File: config.mk
export PLATFORM = asap7
export DESIGN_NAME = vga_sync_gen
export DESIGN_NICKNAME = d
export VERILOG_FILES = /design/src/rtl/vga_timing_pkg.sv /design/src/rtl/vga_sync_gen_pixel_tick_div.sv /design/src/rtl/vga_sync_gen.sv
export SDC_FILE = /design/constraint.sdc
export NUM_CORES = 1
export LEC_CHECK = 0
export BUFFER_PORTS_ARGS = -buffer_cell BUFx2_ASAP7_75t_R
export CAP_MARGIN = 20
export CORE_ASPECT_RATIO = 0.9
export CORE_UTILIZATION = 43
export CORNER = WC
export DETAILED_ROUTE_END_ITERATION = 8
export PLACE_DENSITY = 0.67
export SLEW_MARGIN = 20
export SYNTH_ARGS = -nofsm -noshare
export SYNTH_HDL_FRONTEND = slang
export SYNTH_SLANG_ARGS = --single-unit
File: constraint.sdc
# times in ps, capacitances in fF
create_clock -name clock -period 507 [get_ports clock]
set_input_delay 76.05 -clock clock [delete_from_list [all_inputs] [get_ports clock]]
set_output_delay 76.05 -clock clock [all_outputs]
set_load 1 [all_outputs]
File: src/rtl/vga_timing_pkg.sv
// Shared VGA timing constants (640x480@60 defaults), coordinate width,
// play-field limits used by the renderers, and a small window-decode helper.
package vga_timing_pkg;

    localparam int COORD_W = 10;

    localparam int H_ACTIVE = 640;
    localparam int H_FRONT  = 16;
    localparam int H_SYNC   = 96;
    localparam int H_BACK   = 48;
    localparam int H_TOTAL  = H_ACTIVE + H_FRONT + H_SYNC + H_BACK;

    localparam int V_ACTIVE = 480;
    localparam int V_FRONT  = 10;
    localparam int V_SYNC   = 2;
    localparam int V_BACK   = 33;
    localparam int V_TOTAL  = V_ACTIVE + V_FRONT + V_SYNC + V_BACK;

    localparam int CLK_DIV_DEFAULT  = 4;
    localparam logic SYNC_POL_DEFAULT = 1'b0;

    // Play-field limits shared by the ball, paddle and brick renderers.
    localparam int WALL_THICK   = 8;
    localparam int FIELD_LEFT   = WALL_THICK;
    localparam int FIELD_RIGHT  = H_ACTIVE - WALL_THICK - 1;
    localparam int FIELD_TOP    = WALL_THICK;
    localparam int FIELD_BOTTOM = V_ACTIVE - 1;

    // True when start <= pos < start + width.
    function automatic logic in_window(input logic [COORD_W-1:0] pos,
                                       input int start,
                                       input int width);
        int p;
        p = int'(pos);
        return (p >= start) && (p < start + width);
    endfunction

endpackage

File: src/rtl/vga_sync_gen_pixel_tick_div.sv
// Clock divider producing a one-clock strobe every CLK_DIV system clocks.
// With CLK_DIV = 1 the counter stays at zero and the strobe is always high.
module pixel_tick_div #(
    parameter int CLK_DIV = 4
) (
    input  logic clock,
    input  logic reset,
    output logic pixel_tick_o
);

    localparam int DIV_W = (CLK_DIV > 1) ? $clog2(CLK_DIV) : 1;
    localparam logic [DIV_W-1:0] DIV_LAST = DIV_W'(CLK_DIV - 1);

    logic [DIV_W-1:0] div_cnt_q;
    logic [DIV_W-1:0] div_cnt_d;

    assign pixel_tick_o = (div_cnt_q == DIV_LAST);

    // Wrap to zero on the terminal count, otherwise count up.
    always_comb begin
        div_cnt_d = div_cnt_q + 1'b1;
        if (pixel_tick_o) begin
            div_cnt_d = '0;
        end
    end

    // Divider count register.
    always_ff @(posedge clock or posedge reset) begin
        if (reset) begin
            div_cnt_q <= '0;
        end else begin
            div_cnt_q <= div_cnt_d;
        end
    end

endmodule

File: src/rtl/vga_sync_gen.sv
// VGA scan timing: pixel-rate divider, horizontal/vertical scan counters,
// sync decode, video-active qualifier and a once-per-frame tick issued on
// the first clock of the first blanking line.
module vga_sync_gen #(
    parameter int   CLK_DIV  = vga_timing_pkg::CLK_DIV_DEFAULT,
    parameter int   H_ACTIVE = vga_timing_pkg::H_ACTIVE,
    parameter int   H_FRONT  = vga_timing_pkg::H_FRONT,
    parameter int   H_SYNC   = vga_timing_pkg::H_SYNC,
    parameter int   H_BACK   = vga_timing_pkg::H_BACK,
    parameter int   V_ACTIVE = vga_timing_pkg::V_ACTIVE,
    parameter int   V_FRONT  = vga_timing_pkg::V_FRONT,
    parameter int   V_SYNC   = vga_timing_pkg::V_SYNC,
    parameter int   V_BACK   = vga_timing_pkg::V_BACK,
    parameter logic SYNC_POL = vga_timing_pkg::SYNC_POL_DEFAULT
) (
    input  logic       clock,
    input  logic       reset,
    output logic       pixel_tick,
    output logic [9:0] pixel_x,
    output logic [9:0] pixel_y,
    output logic       hsync,
    output logic       vsync,
    output logic       video_on,
    output logic       frame_tick
);

    import vga_timing_pkg::*;

    localparam int H_TOT    = H_ACTIVE + H_FRONT + H_SYNC + H_BACK;
    localparam int V_TOT    = V_ACTIVE + V_FRONT + V_SYNC + V_BACK;
    localparam int HS_START = H_ACTIVE + H_FRONT;
    localparam int VS_START = V_ACTIVE + V_FRONT;

    localparam logic [COORD_W-1:0] H_LAST  = COORD_W'(H_TOT - 1);
    localparam logic [COORD_W-1:0] V_LAST  = COORD_W'(V_TOT - 1);
    localparam logic [COORD_W-1:0] H_VIS   = COORD_W'(H_ACTIVE);
    localparam logic [COORD_W-1:0] V_VIS   = COORD_W'(V_ACTIVE);

    if (H_TOT > (1 << COORD_W)) begin : g_bad_h_total
        $error("vga_sync_gen: horizontal total exceeds coordinate range");
    end
    if (V_TOT > (1 << COORD_W)) begin : g_bad_v_total
        $error("vga_sync_gen: vertical total exceeds coordinate range");
    end
    if ((CLK_DIV < 1) || (CLK_DIV > 16)) begin : g_bad_clk_div
        $error("vga_sync_gen: CLK_DIV outside 1..16");
    end

    logic               pixel_tick_w;
    logic [COORD_W-1:0] h_q, h_d;
    logic [COORD_W-1:0] v_q, v_d;
    logic               hsync_q, hsync_d;
    logic               vsync_q, vsync_d;
    logic               frame_tick_q, frame_tick_d;

    pixel_tick_div #(
        .CLK_DIV (CLK_DIV)
    ) u_pixel_tick_div (
        .clock        (clock),
        .reset        (reset),
        .pixel_tick_o (pixel_tick_w)
    );

    // Next scan position; syncs and frame tick are decoded from it so the
    // registered outputs line up with the registered counts.
    always_comb begin
        h_d = h_q;
        v_d = v_q;
        if (pixel_tick_w) begin
            if (h_q == H_LAST) begin
                h_d = '0;
                if (v_q == V_LAST) begin
                    v_d = '0;
                end else begin
                    v_d = v_q + 1'b1;
                end
            end else begin
                h_d = h_q + 1'b1;
            end
        end
        hsync_d = in_window(h_d, HS_START, H_SYNC) ? SYNC_POL : ~SYNC_POL;
        vsync_d = in_window(v_d, VS_START, V_SYNC) ? SYNC_POL : ~SYNC_POL;
        // Only the edge that moves the counts onto (0, V_ACTIVE) fires the
        // tick, so it stays single-cycle while that position is held.
        frame_tick_d = pixel_tick_w && (h_d == '0) && (v_d == V_VIS);
    end

    // Scan counters and registered timing outputs.
    always_ff @(posedge clock or posedge reset) begin
        if (reset) begin
            h_q          <= '0;
            v_q          <= '0;
            hsync_q      <= ~SYNC_POL;
            vsync_q      <= ~SYNC_POL;
            frame_tick_q <= 1'b0;
        end else begin
            h_q          <= h_d;
            v_q          <= v_d;
            hsync_q      <= hsync_d;
            vsync_q      <= vsync_d;
            frame_tick_q <= frame_tick_d;
        end
    end

    assign pixel_tick = pixel_tick_w;
    assign pixel_x    = h_q;
    assign pixel_y    = v_q;
    assign hsync      = hsync_q;
    assign vsync      = vsync_q;
    assign frame_tick = frame_tick_q;
    assign video_on   = (h_q < H_VIS) && (v_q < V_VIS);

endmodule

==> results.txt <==
----------------------------------------------------
[Timing]
  Max Clk Rate ... 2000 MHz
  Post-route clock skew ... 7.68 ps
  Post-layout minimum cycle time ... 499 ps
  Final total negative setup slack ... 0 ps
  Normalized max-slew margin ... 40.2%
  Pins over their slew limit ... 0
  Final critical-path share of the clock period ... 98.5%
  Number of setup violations in the final report ... 0
  Final-report hold violation count ... 0
  Slew at the pin closest to its max-slew limit ... 191 ps

[Global routing]
  Pin count of the biggest net entering global routing ... 15
  Vias in the first global route ... 1,549
  Global-route wire length before repair ... 689 um
  Tot GR Track Use ... 6.64%
  Global-route congestion overflow total ... 0

[Place]
  Placed Area ... 27.0 sq um
  Final Wtd Congestion ... 0.522
  Dpl hpwl ... 351 um
  Buffers added on ports ... 26

[Clock tree]
  Worst-path clk slew ... 66 ps
  Worst skew pair latency ... 75 ps
  CTS buffer count ... 3
  TritonCTS clock tree ... built
  # H-tree levels ... 1
  Total clock sinks ... 25
  Bufs on Longest Clock Path ... 2
  Root Driver ... BUFx2_ASAP7_75t_R
  # hold bufs at CTS ... 0

[Synthesis]
  Per-instance average area after synthesis ... 0.140 sq um
  Fraction of the yosys area taken by sequential cells ... 44.3%
  Count of mapped cells out of synthesis ... 153
  Share of the synthesized area in the top cell type ... 44.3%
  Number of warning messages in the yosys log ... 1
  Largest cells by area after synthesis ... DFFASRHQNx1_ASAP7_75t_R 44%, XNOR2x2_ASAP7_75t_R 9.8%, INVx1_ASAP7_75t_R 5.9%
  Register bit count reported by yosys ... 25
  Cell type contributing the most total cell area after synthesis ... DFFASRHQNx1_ASAP7_75t_R
  Count of distinct cell types in the synthesized netlist ... 26
  Area of the mapped netlist ... 21.4 sq um

[Layout]
  Layout net count ... 232
  Most common cell after layout, fill and taps aside ... BUFx2_ASAP7_75t_R
  Fraction of final layout cells with drive strength greater than 1 ... 39.3%
  Synthesis-to-finish area growth ... 30.1%
  Final Core Density ... 58.0%
  Commonest cells after routing, fill and taps aside ... 57 x BUFx2_ASAP7_75t_R, 29 x INVx1_ASAP7_75t_R, 25 x DFFASRHQNx1_ASAP7_75t_R, 25 x TIEHIx1_ASAP7_75t_R, 13 x XNOR2x2_ASAP7_75t_R
  Post-Layout Inst Area ... 27.8 sq um
  N_diodes ... 0

[Setup path]
  Worst R2R Setup Slack ... 8 ps
  Critical path class ... reg -> reg
  Worst EP arrival ... 549 ps
  Capture point of the worst reg-to-reg path ... frame_tick$_DFF_PP0_
  Worst-path fanout max ... 3
  Reg2reg start ... pixel_x[1]$_DFF_PP0_
  Kind of start point of the critical path ... register
  Crit path capture type ... register
  Critical Path RT ... 557 ps
  Worst r2r path cells ... 7

[Floorplan]
  Core Rows ... 24
  Area of the die ... 81.9 sq um
  Core outline area ... 47.9 sq um
  Vertical extent of the die ... 8.69 um
  Die extent in x ... 9.43 um
  Starting Density ... 44.6%
  Top-Level Pins ... 27

[Drt]
  Overall via count from detail_route ... 1,632
  Remaining number of nets flagged by the antenna check after routing ... 0
  Average wire per cell in the routed design ... 1.55 um
  Total wire length after detailed routing ... 430 um
  Iteration-0 DRC Markers ... 20
  DR DRC count ... 0
  Via-per-instance ratio ... 5.89
  Total iterations of the first detailed-routing run ... 2

[Outcome]
  Status ... completed

[Pwr]
  Total design power ... 49.9 uW
  Total power per unit cell area ... 1790 nW/um^2
  Leak ... 351 nW
  Highest ir drop seen on vdd ... 0.000657 V

[Worst hold path]
  Worst hold-check path type ... in -> async

[Flow run]
  Max capacitance violation total ... 0

----------------------------------------------------
what timing repair did:
item,4_1_cts,5_1_grt
endpoints found under the setup margin,0,2
gates resized for setup,0,2
setup buffers,0,5
where the power goes:
part / total [mW] / switching (mW) / internal [mW]
Sequential: 0.0275 / 0 / 0.0275
Combinational: 0.00243 / 0.00196 / 0.000177
Clock: 0.0199 / 0.0136 / 0.00628
worst max path at each step:
stage,cells past startpoint,slack (ps),to,startpoint
6_report,7,8,frame_tick$_DFF_PP0_,pixel_x[1]$_DFF_PP0_
5_1_grt,7,-0.2,frame_tick$_DFF_PP0_,pixel_x[1]$_DFF_PP0_
3_3_place_gp,7,17,frame_tick$_DFF_PP0_,pixel_x[2]$_DFF_PP0_
4_1_cts,7,0.7,frame_tick$_DFF_PP0_,pixel_x[2]$_DFF_PP0_
2_1_floorplan,7,-44,frame_tick$_DFF_PP0_,u_pixel_tick_div.div_cnt_q[1]$_DFF_PP0_
3_5_place_dp,8,7,vsync$_DFF_PP1_,u_pixel_tick_div.div_cnt_q[1]$_DFF_PP0_
flip-flops by register name, indices dropped and copies added, names as in the netlist:
name                        cells
frame_tick                      1
hsync                           1
pixel_x                        10
pixel_y                        10
u_pixel_tick_div.div_cnt_q      2
vsync                           1
metal layers:
metal / share of wire [%] / track usage (%) / up-vias / wire length [um]
M7: 0 / 0 / - / 0
M6: 0 / 0 / 0 / 0
M5: 3.7 / 2.39 / 0 / 16
M4: 7.2 / 2.01 / 19 / 31
M3: 52 / 13.7 / 81 / 225
M2: 37 / 14.1 / 896 / 157
M1: - / - / 636 / -
critical path, cell delays in order (launching register included):
cell and delay, ps:
DFFASRHQNx1_ASAP7_75t_R 105, OR5x1_ASAP7_75t_R 78, OR3x1_ASAP7_75t_R 57, OR4x1_ASAP7_75t_R 70, XNOR2x1_ASAP7_75t_R 41, INVx2_ASAP7_75t_R 18, AND5x2_ASAP7_75t_R 54, AND4x2_ASAP7_75t_R 51
logic make-up after synthesis:
logic type,synth area share [%]
XOR/XNOR,11.3
flip-flops,44.3
AND/OR/NAND/NOR,27.8
other,0.205
AO/OA/AOI/OAI,8.05
buffers and inverters,8.25
stage by stage:
step / std cells / worst slack [ps] / hold slack (ps)
after global placement: 268 / 16.6 / 109
after floorplan: 177 / -44.1 / 85.9
after global routing: 277 / -0.236 / 37.2
final: 277 / 7.86 / 36.3
after CTS: 272 / 0.667 / 35.4
after detailed placement: 268 / 6.97 / 110
cells in the mapped netlist:
cell type,n
INVx1_ASAP7_75t_R,29
DFFASRHQNx1_ASAP7_75t_R,25
XNOR2x2_ASAP7_75t_R,13
NOR2x1_ASAP7_75t_R,9
OR3x1_ASAP7_75t_R,9
OR4x1_ASAP7_75t_R,8
AO21x1_ASAP7_75t_R,7
BUFx2_ASAP7_75t_R,6
AND3x1_ASAP7_75t_R,5
AND5x1_ASAP7_75t_R,5
OR2x2_ASAP7_75t_R,5
OR5x1_ASAP7_75t_R,5
AND2x2_ASAP7_75t_R,4
AND4x1_ASAP7_75t_R,3
NAND2x1_ASAP7_75t_R,3
OA21x2_ASAP7_75t_R,3
OAI21x1_ASAP7_75t_R,3
NOR3x1_ASAP7_75t_R,2
OA211x2_ASAP7_75t_R,2
AND4x2_ASAP7_75t_R,1
INVx2_ASAP7_75t_R,1
NAND3x1_ASAP7_75t_R,1
OA31x2_ASAP7_75t_R,1
TIEHIx1_ASAP7_75t_R,1
XNOR2x1_ASAP7_75t_R,1
XOR2x2_ASAP7_75t_R,1
cell type report:
class,count,area [sq um]
Clock buffer,4,0.292
Fill cell,284,20.1
Inverter,30,1.33
Multi-Input combinational cell,91,10.3
Sequential cell,25,9.48
Tap cell,48,1.40
Tie cell,25,1.09
Timing Repair Buffer,54,3.95
(Power assumes the default switching activity.)
